$ cat src/rtl/if_fetch_stage.sv
// MIPS instruction-fetch stage: PC, ROM address, IF/ID register, redirects and delivered-instruction count.
// Single-cycle fetch; stall holds PC/IF/ID. Define IF_BAD_FETCH_EN to trap the unmapped-ROM word to EXC_VECTOR.
module if_fetch_stage #(
   parameter logic [31:0] RESET_PC   = 32'h0000_0000,
`ifdef IF_BAD_FETCH_EN
   parameter logic [31:0] EXC_VECTOR = 32'h0000_0180,
`endif
   parameter logic [31:0] NOP_INSTR  = 32'h0000_0000
) (
   input  logic        clk,
   input  logic        rst_n,
   output logic [31:0] rom_addr,
   input  logic [31:0] rom_data,
   input  logic        stall,
   input  logic        br_taken,
   input  logic [31:0] br_target,
   input  logic        jmp,
   input  logic [25:0] jmp_index,
   output logic [31:0] if_id_instr,
   output logic [31:0] if_id_pc4,
   output logic        if_id_valid,
   output logic        fetch_fault,
   output logic [31:0] fetch_count,
   output logic [1:0]  fsm_state
);

   typedef enum logic [1:0] {
      ST_RUN      = 2'd0,
      ST_REDIRECT = 2'd1,
      ST_FAULT    = 2'd2
   } state_e;

   logic [31:0] pc_q,    pc_d;
   logic [31:0] instr_q, instr_d;
   logic [31:0] pc4_q,   pc4_d;
   logic        valid_q, valid_d;
   logic [31:0] count_q, count_d;
   state_e      state_q, state_d;

   logic [31:0] pc_plus4;
   logic [31:0] jmp_target;

`ifdef IF_BAD_FETCH_EN
   localparam logic [31:0] BAD_FETCH_WORD = 32'h8000_0000;
   logic        fault_q, fault_d;
`endif

   assign pc_plus4   = pc_q + 32'd4;
   // The j sits in IF/ID while its target is formed, so if_id_pc4 is the j's own PC+4.
   assign jmp_target = {pc4_q[31:28], jmp_index, 2'b00};

   always_comb begin
      pc_d    = pc_q;
      instr_d = instr_q;
      pc4_d   = pc4_q;
      valid_d = valid_q;
      count_d = count_q;
      state_d = ST_RUN;
`ifdef IF_BAD_FETCH_EN
      fault_d = 1'b0;
`endif
      if (br_taken) begin
         pc_d    = br_target & ~32'd3;
         instr_d = NOP_INSTR;
         valid_d = 1'b0;
         state_d = ST_REDIRECT;
      end else if (jmp) begin
         pc_d    = jmp_target;
         instr_d = NOP_INSTR;
         valid_d = 1'b0;
         state_d = ST_REDIRECT;
      end else if (stall) begin
         state_d = ST_RUN;
`ifdef IF_BAD_FETCH_EN
      end else if (rom_data == BAD_FETCH_WORD) begin
         // Discard the fetched word and vector away; it is not counted as delivered.
         pc_d    = EXC_VECTOR & ~32'd3;
         instr_d = NOP_INSTR;
         valid_d = 1'b0;
         fault_d = 1'b1;
         state_d = ST_FAULT;
`endif
      end else begin
         pc_d    = pc_plus4;
         instr_d = rom_data;
         pc4_d   = pc_plus4;
         valid_d = 1'b1;
         count_d = count_q + 32'd1;
      end
   end

   always_ff @(posedge clk or negedge rst_n) begin
      if (!rst_n) begin
         pc_q    <= RESET_PC & ~32'd3;
         instr_q <= NOP_INSTR;
         pc4_q   <= 32'd0;
         valid_q <= 1'b0;
         count_q <= 32'd0;
         state_q <= ST_RUN;
`ifdef IF_BAD_FETCH_EN
         fault_q <= 1'b0;
`endif
      end else begin
         pc_q    <= pc_d;
         instr_q <= instr_d;
         pc4_q   <= pc4_d;
         valid_q <= valid_d;
         count_q <= count_d;
         state_q <= state_d;
`ifdef IF_BAD_FETCH_EN
         fault_q <= fault_d;
`endif
      end
   end

   assign rom_addr    = pc_q & ~32'd3;
   assign if_id_instr = instr_q;
   assign if_id_pc4   = pc4_q;
   assign if_id_valid = valid_q;
   assign fetch_count = count_q;
   assign fsm_state   = state_q;
`ifdef IF_BAD_FETCH_EN
   assign fetch_fault = fault_q;
`else
   assign fetch_fault = 1'b0;
`endif

endmodule

$ cat config.mk
export PLATFORM = ihp-sg13g2
export DESIGN_NAME = if_fetch_stage
export DESIGN_NICKNAME = d
export VERILOG_FILES = /design/src/rtl/if_fetch_stage.sv
export SDC_FILE = /design/constraint.sdc
export NUM_CORES = 1
export LEC_CHECK = 0
export ABC_AREA = 1
export BUFFER_PORTS_ARGS = -buffer_cell sg13g2_buf_2
export CAP_MARGIN = 15
export CELL_PAD_IN_SITES_DETAIL_PLACEMENT = 0
export CELL_PAD_IN_SITES_GLOBAL_PLACEMENT = 1
export CORE_MARGIN = 24
export CORE_UTILIZATION = 43
export DETAILED_ROUTE_END_ITERATION = 16
export GPL_ROUTABILITY_DRIVEN = 1
export HOLD_SLACK_MARGIN = 0.1
export PLACE_DENSITY = 0.95
export SLEW_MARGIN = 20
export SYNTH_ARGS = -nofsm -noshare
export SYNTH_HDL_FRONTEND = slang
export SYNTH_SLANG_ARGS = --single-unit
$ cat constraint.sdc
create_clock -name clk -period 7.12 [get_ports clk]
set_clock_uncertainty 0.15 [all_clocks]
set_input_delay 0 -clock clk [delete_from_list [all_inputs] [get_ports clk]]
set_output_delay 0 -clock clk [all_outputs]
set_load 0.005 [all_outputs]
After elaboration in Yosys (flattened, before gate mapping)
Cells that the tools add are included.

Register bits: 131. Output and inout port bits: 132. Word-level logic and storage cells: 24.

Multiplexer cells: 11. Bitwise gates (word level): 3. Equality and inequality tests: 1. Add/sub/neg operators: 2. Reduce and logical (&&, ||, !) cells: 1.

Operators with widths (number): 32-bit 2-to-1 mux (6); 32-bit by 1-bit adder with 32-bit output, second input constant (1); 32-bit by 3-bit adder with 32-bit output, second input constant (1); 1-bit 2-to-1 mux (5); 3-bit by 1-bit inequality test with 1-bit output, second input constant (1); 1-bit inverter (3); 3-bit AND reduction (1).

Longest topological paths before layout
Gate-level depths: netlist of the first run.

Depth in word-level cells: 4. Gate-level depth with buffers: 25. Depth with buffers taken out: 23.

Worst setup path after synthesis of the first run
Ideal clock, no wire load.

Path type: register to register. From: register pc_q[2]. To: register pc_q[29]. Arrival time: 2.169 ns. Buffers on the path: 1. Stages on the path, launching flop included: 16. Setup slack: 4.677 ns. Setup time: 0.125 ns. Cells stage by stage: dfrbpq_1 > buf_8 > nand3_1 > nor3_2 > nand4_1 > nor3_2 > nand4_1 > nor3_2 > nand4_1 > nor3_2 > nand4_1 > nor3_2 > nand3_1 > xnor2_1 > o21ai_1 > a21oi_1.

Cells in the longest elaborated chain, start to end: 4.

Ends and longest elaborated chain: start, declared (RTL line 33) `logic [31:0] pc_q, pc_d;`; start signal, assigned (RTL line 94) `pc_q <= RESET_PC & ~32'd3;`; start signal, assigned (RTL line 104) `pc_q <= pc_d;`; 32-bit by 3-bit adder with 32-bit output (RTL line 48) `assign pc_plus4 = pc_q + 32'd4;`; 32-bit 2-to-1 mux (RTL line 72) `end else if (stall) begin`; 32-bit 2-to-1 mux (RTL line 67) `end else if (jmp) begin`; 32-bit 2-to-1 mux (RTL line 62) `if (br_taken) begin`.

No other way between the ends. The select of a mux whose other input is x is not followed. A chain may end at the register's enable or synchronous reset.

Worst setup path in the final report of the first run
Same ends and word-level chain as after synthesis.

==> key figures, run 1 <==
Run status
  • Status: finished, violations left
  • Violated checks: fanout limit

Setup path
  • Buffer and inverter count on the worst path: 1
  • CP max FO: 7
  • Worst Path Required: 7220 ps
  • Crit path kind: reg2reg
  • WP data arrival: approximately 3600 ps
  • Critical path, cell by cell: nand3_1, nor3_2, nand4_1, nor3_2, nand4_1, nor3_2, nand4_1, nor3_2, nand4_1, nor3_2, nand3_1, xnor2_1, o21ai_1, a21oi_1, dlygate4sd3_1
  • CP delay by family, top: simple AND/OR/NAND/NOR gates
  • Crit path top cell by count: nor3_2
  • Type of origin of the critical path: flop
  • Crit end category: flop
  • R2r setup slk: roughly 3700 ps
  • Crit path largest cell delay: around 380 ps
  • Worst path slowest cell: dlygate4sd3_1

Synth
  • Most common cell in the netlist: dfrbpq_1
  • Synthesis-stage register bit count: between 100 and 150
  • Synth unique cells: 27
  • Top-area cell type share of the netlist area: between 50 and 60%
  • Synthesized area: between 10000 and 15000 um2
  • Syn Inst Count: ~620
  • Yosys top cell by area: dfrbpq_1
  • Top post-synthesis cells by area: dfrbpq_1 57%, a21oi_1 5.8%, o21ai_1 5.2%, inv_1 4.8%, xnor2_1 4.5%
  • Seq/Total Area, Yosys: around 57%
  • Syn avg cell area: 17.41 um2
  • Main flop type after synthesis: dfrbpq_1
  • Yosys warns: 1
  • Post-synth top cells: 126 x dfrbpq_1, 95 x inv_1, 70 x a21oi_1, 62 x o21ai_1, 53 x nand2_1

STA
  • Worst setup margin: between 3000 and 4000 ps
  • Slew margin rel.: 89.82%
  • Setup TNS: 0 ps
  • Worst Max-Slew Pin Slew: around 260 ps
  • Max-fanout violation count: 1
  • Hold Slack: ~130 ps
  • Pins over their slew limit: 0
  • Final setup fails: 0
  • Tmin final: around 3500 ps
  • Maximum clock rate: around 290 MHz
  • Final Hold Viols: 0
  • RSZ-0062 raised after global routing: no
  • Final Cycle Share: approximately half

Placed design
  • Placed cells: 870
  • Post-DP HPWL: approximately 21000 um
  • DP Worst Slack: ~4100 ps
  • PortBufs: between 200 and 250
  • Routability cong.: ~0.53

Min path
  • Hold/Removal Path Class: in2reg

Global routing
  • Gr ovfl total: 0
  • Vias in the first global route: ~6400
  • Initial antenna violation count: 0
  • First-pass GRT wire length: a little under 50000 um
  • Largest net degree at the start of global routing: 17
  • Total GRT Usage: about a tenth

Clocking
  • Root buffer cell: buf_8
  • CTS H-Tree Depth: 5
  • Post-CTS resize count: 0
  • Post-cts hold buffer count: around 180
  • CTS tree: done
  • Num CTS Buffers: between 40 and 50
  • Worst-Skew Late Latency: 370 ps
  • Clock slew at reported path FFs: ~20 ps
  • Clock sink count: 126
  • Post-CTS Setup Inserts: 0
  • Longest Clk Path Bufs: 3

Floorplanning
  • Tapcells: 0
  • Cell row count: 41
  • Core Area: between 20000 and 25000 um2
  • IO Pins: 227
  • Total Die Area: around 43000 um2
  • Initial Util: between 40% and 50%
  • Die W: roughly 210 um
  • Die Y: between 200 and 250 um

Layout
  • Fin util: a little under three quarters
  • # diodes: 0
  • # fillers: between 1000 and 1500
  • Final std cells w/o fill: roughly 1100
  • Layout Nets: roughly 1200
  • Synth-to-layout area growth: 60.77%
  • Proportion of layout cells with a drive suffix above 1: a little over a quarter

Power
  • Reg power frac: 47.6%
  • Leak Pwr: ~640 nW
  • Int Power: roughly 1.9 mW
  • Clock power share: approximately two fifths
  • VDD IR-drop max: about 3700 uV
  • Switching pwr: roughly 420 uW
  • Sw Ratio: a little under a fifth
  • Gate power share: about an eighth
  • Power per standard cell area: 132.3 nW/um2

Detailed routing
  • Wire per inst: approximately 30 um
  • Antenna-violating nets left: 0
  • Routed vias: between 6000 and 7000
  • Residual DRC: 0
  • First-pass iteration count of the detailed router: 4
  • 1st-iter DRT viols: ~410
  • Post-Route WL: ~33000 um
  • Drt via density: 5.676

Run
  • Max cap viols: 0
## power by group through the flow
stage | Sequential [mW] | Clock, mW | Combinational (mW)
global placement | 1.10 | 0 | 0.200
CTS | 1.10 | 0.938 | 0.276
global route | 1.11 | 0.976 | 0.306
finish | 1.10 | 0.930 | 0.282
detailed placement | 1.10 | 0 | 0.201
floorplan | 1.10 | 0 | 0.0842
## worst paths after layout
check	startpoint	end	cells after the start
setup / recovery	pc_q[2]$_DFFE_PN0P_	pc_q[29]$_DFFE_PN0P_	15
hold / removal	jmp_index[1]	pc_q[3]$_DFFE_PN0P_	6
setup reg to reg	pc_q[2]$_DFFE_PN0P_	pc_q[29]$_DFFE_PN0P_	15
hold reg to reg	fetch_count[31]$_DFFE_PN0P_	fetch_count[31]$_DFFE_PN0P_	1
max in group asynchronous	rst_n	fetch_count[30]$_DFFE_PN0P_	8
min in group asynchronous	rst_n	if_id_pc4[27]$_DFFE_PN0P_	3
## stage by stage
| stage | power [mW] | instance area, um2 |
|---|---|---|
| 5_1_grt | 2.388 | 17470 |
| 2_1_floorplan | 1.180 | 10900 |
| 4_1_cts | 2.310 | 17470 |
| 3_3_place_gp | 1.299 | 13000 |
| 3_5_place_dp | 1.304 | 13000 |
| 6_report | 2.310 | 17470 |
## cell type report
class | instances | area (um2) | share of cell area (%)
tie | 6 | 43.55 | 0.2493
timing repair buffer | 460 | 5376 | 30.78
multi-input combinational | 364 | 3843 | 22.00
sequential | 126 | 6173 | 35.34
clock inverter | 2 | 10.89 | 0.06232
inverter | 95 | 517.1 | 2.960
clock buffer | 49 | 1504 | 8.611
## sequential cells by signal (all words and copies together) (netlist names)
register / cells
fetch_count: 32
fsm_state: 1
if_id_instr: 32
if_id_pc4: 30
if_id_valid: 1
pc_q: 30
## layout by cell type (no fill, tap or decap), types with 2 or more instances in the layout
cell | Yosys | final
buf_8 | 2 | 33
o21ai_1 | 62 | 62
a22oi_1 | 26 | 26
nor3_2 | 8 | 8
nand2_2 | 5 | 5
xor2_1 | 16 | 16
nor2b_2 | 5 | 5
nand3_1 | 10 | 10
inv_1 | 95 | 97
nor2b_1 | 12 | 12
xnor2_1 | 34 | 34
mux2_1 | 25 | 25
nor2_1 | 18 | 18
dlygate4sd3_1 | 0 | 181
nor3_1 | 3 | 3
dfrbpq_1 | 126 | 126
nand4_1 | 11 | 11
buf_2 | 1 | 218
a21oi_1 | 70 | 70
buf_1 | 33 | 61
tielo | 1 | 6
nand2_1 | 53 | 53
buf_16 | 0 | 16
nand2b_1 | 2 | 2
## worst reg2reg max path, stage delays in order (launching register included)
cell and delay [ps]:
dfrbpq_1 250, nand3_1 170, nor3_2 170, nand4_1 230, nor3_2 190, nand4_1 250
nor3_2 210, nand4_1 240, nor3_2 210, nand4_1 240, nor3_2 220, nand3_1 130
xnor2_1 130, o21ai_1 100, a21oi_1 70, dlygate4sd3_1 380
## cell families (layout without fill, tap and decap cells)
family / after synthesis / in the layout / share of synthesized area [%]
AOI/OAI and AO/OA: 159 / 159 / 13.74
buffers and inverters: 133 / 606 / 7.750
and+or+nand+nor: 130 / 130 / 10.77
DFF: 126 / 126 / 56.82
xor gates and xnor gates: 50 / 50 / 6.681
muxes: 25 / 25 / 4.175
other: 1 / 6 / 0.06681
## layer usage
| layer | vias to the layer above | wire length [um] | part of all wire (%) | global-route usage (%) |
|---|---|---|---|---|
| Metal4 | 0 | 2192 | 6.7 | 1.067 |
| Metal5 | - | 0 | 0 | 0 |
| Metal1 | 3102 | - | - | - |
| Metal3 | 250 | 12380 | 38 | 13.67 |
| Metal2 | 2903 | 18030 | 55 | 27.30 |
No activity file was read; power rests on OpenSTA's default activity.
==> inputs of run 2 (changes only) <==
- CORE_UTILIZATION: 43 -> 40
- PLACE_DENSITY: 0.95 -> 0.91
- clock period: 7.12 -> 3.5 ns (I/O delays scaled with it)
==> run 2 against run 1 <==
Against the previous run:
- utilization down 4.9 points
- clock power up 100%
- sequential share of layout area up 0.42 points
- wire length down 3.3%
- hold slack worse by 12 ps
- fmax up 6.1%
- highest routed layer unchanged
- combinational power up 98%
- power up 100%
- via count down 2.2%
- the run still ends with fanout limit unresolved
==> key figures, run 2 (synthesized netlist as in run 1, its figures left out) <==
Run status
  • Status: finished, violations left
  • Violated checks: fanout limit

Clocking
  • Num CTS Buffers: 49 (unchanged)
  • Longest Clk Path Bufs: 3 (unchanged)
  • Root buffer cell: buf_8
  • Worst-Skew Late Latency: 370 ps (about the same)
  • Clock sink count: 126 (unchanged)
  • Clock slew at reported path FFs: 20 ps (about the same)
  • CTS tree: done
  • CTS H-Tree Depth: 5 (unchanged)

Power
  • Clock power share: 40.5% (+0.2 points)
  • Gate power share: 11.9% (-0.3 points)
  • Overall power: 4.684 mW (+100%)
  • VDD IR-drop max: 5337 uV (+46%)
  • Power per standard cell area: 271.4 nW/um2 (+110%)
  • Switching pwr: 853.5 uW (+100%)
  • Sw Ratio: 18.22% (about the same)
  • Leak Pwr: 730.7 nW (+15%)
  • Reg power frac: 47.6% (about the same)
  • Int Power: 3.830 mW (+100%)

Run
  • Max cap viols: 0 (unchanged)

STA
  • Pins over their slew limit: 0 (unchanged)
  • Final setup fails: 0 (unchanged)
  • Final Hold Viols: 0 (unchanged)
  • Final Cycle Share: 93.26% (+45 points)
  • Worst setup margin: 235.9 ps (-3420 ps)
  • RSZ-0062 raised after global routing: yes
  • Max-fanout violation count: 1 (unchanged)
  • Slew margin rel.: 89.86% (about the same)
  • Maximum clock rate: 306.4 MHz (+6.1%)
  • Worst Max-Slew Pin Slew: 254.3 ps (-1.034 ps)
  • Tmin final: 3264 ps (-200.4 ps)

Global routing
  • First-pass GRT wire length: 47040 um (-2.2%)
  • Largest net degree at the start of global routing: 17 (unchanged)
  • Vias in the first global route: 6370 (-0.31%)
  • Gr ovfl total: 0 (unchanged)
  • Total GRT Usage: 9.218% (-0.87 points)
  • Initial antenna violation count: 0 (unchanged)

Setup path
  • CP delay by family, top: simple AND/OR/NAND/NOR gates
  • Worst path slowest cell: dlygate4sd3_1
  • Worst Path Required: 3600 ps (-3620 ps)
  • CP max FO: 7 (unchanged)
  • Critical path, cell by cell: nand3_1, nor3_2, nand4_1, nor3_2, nand4_1, nor3_2, nand4_1, buf_2, nor3_2, nand4_1, nor3_2, nand4_1, nand2_1, nand2_1, nand2_1, nand2_1, a21oi_1, dlygate4sd3_1
  • WP data arrival: 3360 ps (-200 ps)
  • Crit Reg-Reg Startpoint: pc_q[2]$_DFFE_PN0P_
  • Origin of the worst setup path: pc_q[2]$_DFFE_PN0P_
  • Type of origin of the critical path: flop
  • Crit path kind: reg2reg
  • Crit path largest cell delay: 380 ps (about the same)
  • Buffer and inverter count on the worst path: 2 (+1)
  • Crit end category: flop

Layout
  • Proportion of layout cells with a drive suffix above 1: 26.65% (+0.60 points)
  • Layout Nets: 1187 (-0.84%)
  • Area occupied by multi-input gates: 3850 um2 (+0.19%)
  • Final Cell Area: 17260 um2 (-1.2%)
  • Most frequent cells in the layout: 220 x buf_2, 165 x dlygate4sd3_1, 126 x dfrbpq_1
  • Synth-to-layout area growth: 58.87%
  • # diodes: 0 (unchanged)
  • Commonest non-fill, non-tap cell in the layout: buf_2
  • Fin util: 66.04% (-4.9 points)
  • # fillers: 1192 (+18%)
  • Seq. cell area: 6173 um2 (unchanged)

Placed design
  • Routability cong.: 0.5634 (+5.6%)
  • Area after DPL: 13000 um2 (unchanged)
  • Post-DP HPWL: 21770 um (+1.9%)
  • DP Worst Slack: 580.8 ps (-3550 ps)
  • PortBufs: 218 (unchanged)

Detailed routing
  • Residual DRC: 0 (unchanged)
  • Post-Route WL: 31540 um (-3.3%)
  • Routed vias: 6117 (-2.2%)
  • First-pass iteration count of the detailed router: 4 (unchanged)
  • Drt via density: 5.602 (-1.3%)
  • Antenna-violating nets left: 0 (unchanged)
  • 1st-iter DRT viols: 433 (+6.4%)
  • Wire per inst: 28.88 um (-2.4%)

Min path
  • Hold/Removal Path Class: in2reg
  • Min-delay src: jmp_index[10]

Floorplanning
  • Tapcells: 0 (unchanged)
  • Die Y: 212.8 um (+2.8%)
  • Cell row count: 42 (+2.4%)
  • Core Area: 26140 um2 (+6.2%)
  • Initial Util: 41.57% (-2.6 points)
  • Total Die Area: 45290 um2 (+5.7%)
  • Die W: 212.8 um (+2.8%)
  • IO Pins: 227 (unchanged)
-- run 2: cell type report --
| type | count | share of cell area (%) |
|---|---|---|
| inverter | 95 | 2.996 |
| clock inverter | 2 | 0.06307 |
| clock buffer | 49 | 8.714 |
| tie | 6 | 0.2523 |
| multi-input combinational | 364 | 22.31 |
| timing repair buffer | 450 | 29.91 |
| sequential | 126 | 35.76 |
-- run 2: worst register-to-register path, stage by stage, from the launching register on --
cell,delay (ps)
dfrbpq_1,240
nand3_1,170
nor3_2,160
nand4_1,190
nor3_2,160
nand4_1,210
nor3_2,190
nand4_1,140
buf_2,120
nor3_2,170
nand4_1,210
nor3_2,190
nand4_1,140
nand2_1,60
nand2_1,70
nand2_1,50
nand2_1,50
a21oi_1,80
dlygate4sd3_1,380
-- run 2: power groups by stage --
stage	Sequential [mW]	Clock (mW)	Combinational, mW
floorplan	2.23	0	0.171
global placement	2.24	0	0.406
detailed placement	2.24	0	0.409
CTS	2.23	1.91	0.549
global route	2.25	1.98	0.609
finish	2.23	1.90	0.557
-- run 2: per-stage QoR --
step	setup TNS, ps	hold slack (ps)	cells
global route	-14.28	123.5	1092
floorplan	0	-52.99	629
global placement	0	14.83	870
detailed placement	0	18.65	870
finish	0	122.3	1092
CTS	0	101.2	1086
-- run 2: final timing paths --
check / to / slack (ps) / depth (start not counted)
setup / recovery: pc_q[30]$_DFFE_PN0P_ / 240 / 18
hold / removal: pc_q[12]$_DFFE_PN0P_ / 120 / 6
setup reg to reg: pc_q[30]$_DFFE_PN0P_ / 240 / 18
hold reg to reg: fetch_count[15]$_DFFE_PN0P_ / 130 / 1
max in group asynchronous: if_id_instr[17]$_DFFE_PN0P_ / 2120 / 6
min in group asynchronous: pc_q[19]$_DFFE_PN0P_ / 290 / 3
-- run 2: what timing repair did --
| action | 4_1_cts | 5_1_grt |
|---|---|---|
| endpoints found under the hold margin | 107 | 0 |
| gates resized for setup | 0 | 2 |
| endpoints found under the setup margin | 0 | 6 |
| hold buffers | 165 | 0 |
| setup buffers | 0 | 6 |
-- run 2: metal layers --
metal,wire length [um],track usage (%),vias to the layer above,share of wire (%)
Metal1,-,-,3068,-
Metal2,17430,24.61,2871,55
Metal3,12740,13.23,178,40
Metal4,1361,0.3102,0,4.3
Metal5,0,0,-,0
==> inputs of run 3 (changes only) <==
- CORE_MARGIN: 24 -> 20
- CORE_UTILIZATION: 40 -> 41
- CTS_BUF_LIST: not set -> sg13g2_buf_8
- PLACE_DENSITY: 0.91 -> 0.93
==> run 3 against run 2 <==
Against the previous run:
- the run still ends with fanout limit unresolved
- sequential power barely moved
- sequential cell count did not move
- setup slack got worse by 91 ps
- clock power fell by 21%
- largest power group unchanged
- utilization fell by 1.9 points
- global-route usage rose by 0.13 points
- sequential share of layout area rose by 1.6 points
- highest routed layer is now Metal5
- fmax fell by 2.7%
- critical path depth fell by 1
- via count fell by 3.1%
==> key figures, run 3 (synthesized netlist as in run 1, its figures left out) <==
Detailed routing
  • 1st-iter DRT viols: 290 (-33%)
  • First-pass iteration count of the detailed router: 5 (+1)
  • Antenna-violating nets left: 0 (unchanged)
  • Wire per inst: 27.62 um (-4.4%)
  • Routed vias: 5930 (-3.1%)
  • Wl on Metal2: 16380 um (-6.0%)
  • Drt via density: 5.558 (-0.79%)
  • Residual DRC: 0 (unchanged)
  • Routed wl Metal3: 11980 um (-5.9%)
  • Metal4 wire length: 1099 um (-19%)
  • Post-Route WL: 29470 um (-6.6%)

Placed design
  • Routability cong.: 0.5841 (+3.7%)
  • Post-DP HPWL: 20320 um (-6.7%)
  • PortBufs: 218 (unchanged)
  • Placed cells: 871 (+0.11%)
  • Area after DPL: 13000 um2 (about the same)
  • DP Worst Slack: 581.2 ps (+0.4540 ps)

STA
  • Maximum clock rate: 298.0 MHz (-2.7%)
  • Final Cycle Share: 95.86% (+2.6 points)
  • Max-fanout violation count: 1 (unchanged)
  • Hold Slack: 124.8 ps (+2.508 ps)
  • Slew margin rel.: 89.53% (-0.33 points)
  • Worst Max-Slew Pin Slew: 262.6 ps (+8.313 ps)
  • Final setup fails: 0 (unchanged)
  • Setup TNS: 0 ps (unchanged)
  • Worst setup margin: 144.8 ps (-91.19 ps)
  • Final Hold Viols: 0 (unchanged)
  • Pins over their slew limit: 0 (unchanged)
  • Tmin final: 3355 ps (+91.19 ps)

Layout
  • Proportion of layout cells with a drive suffix above 1: 27.18% (+0.53 points)
  • Commonest non-fill, non-tap cell in the layout: buf_2
  • Most frequent cells in the layout: 221 x buf_2, 141 x dlygate4sd3_1, 126 x dfrbpq_1
  • Final Cell Area: 16510 um2 (-4.4%)
  • # diodes: 0 (unchanged)
  • Final std cells w/o fill: 1067 (-2.3%)
  • Layout Nets: 1162 (-2.1%)
  • Synth-to-layout area growth: 51.94%
  • Fin util: 64.09% (-1.9 points)

Clocking
  • CTS H-Tree Depth: 5 (unchanged)
  • Post-CTS resize count: 0 (unchanged)
  • Clock sink count: 126 (unchanged)
  • Num CTS Buffers: 49 (unchanged)
  • Clock slew at reported path FFs: 20 ps (about the same)
  • Worst-Skew Late Latency: 300 ps (-70 ps)
  • CTS tree: done
  • Root buffer cell: buf_8
  • Longest Clk Path Bufs: 3 (unchanged)

Floorplanning
  • Cell row count: 42 (unchanged)
  • Initial Util: 42.18% (+0.61 points)
  • Die W: 202.8 um (-4.7%)
  • Core Area: 25760 um2 (-1.5%)
  • Die Y: 202.8 um (-4.7%)
  • Total Die Area: 41120 um2 (-9.2%)
  • IO Pins: 227 (unchanged)
  • Tapcells: 0 (unchanged)

Global routing
  • Total GRT Usage: 9.352% (+0.13 points)
  • Vias in the first global route: 6122 (-3.9%)
  • Largest net degree at the start of global routing: 17 (unchanged)
  • Gr ovfl total: 0 (unchanged)
  • Initial antenna violation count: 0 (unchanged)
  • First-pass GRT wire length: 43690 um (-7.1%)

Run status
  • Violated checks: fanout limit
  • Status: finished, violations left

Setup path
  • Crit end category: flop
  • CP max FO: 7 (unchanged)
  • Crit path kind: reg2reg
  • Crit path top cell by count: nor3_2
  • Worst Path Required: 3530 ps (-70 ps)
  • WP data arrival: 3390 ps (+30 ps)
  • Worst path slowest cell: dlygate4sd3_1
  • Critical path, cell by cell: nand3_1, nor3_2, nand4_1, nor3_2, nand4_1, nor3_2, nand4_1, buf_2, nor3_2, nand4_1, buf_2, nor3_2, nand2_1, xnor2_1, o21ai_1, a22oi_1, dlygate4sd3_1
  • Buffer and inverter count on the worst path: 3 (+1)
  • Type of origin of the critical path: flop
  • CP delay by family, top: simple AND/OR/NAND/NOR gates
  • Crit path largest cell delay: 390 ps (about the same)

Min path
  • Hold/Removal Path Class: reg2reg

Power
  • Power per standard cell area: 258.6 nW/um2 (-4.7%)
  • Leak Pwr: 732.4 nW (+0.23%)
  • Overall power: 4.269 mW (-8.9%)
  • VDD IR-drop max: 4708 uV (-12%)

Run
  • Max cap viols: 0 (unchanged)
run 3: final timing paths:
check,from,end,slack [ps],depth (start not counted)
worst max-delay path,pc_q[2]$_DFFE_PN0P_,pc_q[28]$_DFFE_PN0P_,140,17
worst min-delay path,fetch_count[31]$_DFFE_PN0P_,fetch_count[31]$_DFFE_PN0P_,120,1
worst max register to register,pc_q[2]$_DFFE_PN0P_,pc_q[28]$_DFFE_PN0P_,140,17
worst min register to register,fetch_count[31]$_DFFE_PN0P_,fetch_count[31]$_DFFE_PN0P_,120,1
max in group asynchronous,rst_n,if_id_instr[14]$_DFFE_PN0P_,2130,6
min in group asynchronous,rst_n,fsm_state[0]$_DFF_PN0_,280,3
run 3: report_power, final:
part,switching (mW),internal [mW]
Combinational,0.222,0.314
Clock,0.479,1.02
Sequential,0.0845,2.15
Total,0.785,3.48
run 3: final cells by class:
cell class / instances / area [um2]
Sequential cell: 126 / 6173
Clock inverter: 2 / 10.89
Clock buffer: 49 / 1156
Fill cell: 1211 / 9250
Inverter: 95 / 517.1
Multi-Input combinational cell: 364 / 3843
Tie cell: 6 / 43.55
Timing Repair Buffer: 425 / 4765
run 3: what timing repair did:
item / 4_1_cts / 5_1_grt
endpoints found under the setup margin: 0 / 2
endpoints found under the hold margin: 115 / 1
hold buffers: 140 / 1
setup buffers: 0 / 4
run 3: metal layers:
layer | track usage, % | vias up | part of all wire [%]
Metal1 | - | 3034 | -
Metal2 | 24.78 | 2729 | 56
Metal3 | 13.60 | 165 | 41
Metal4 | 0.3316 | 2 | 3.7
Metal5 | 0 | - | 0.017
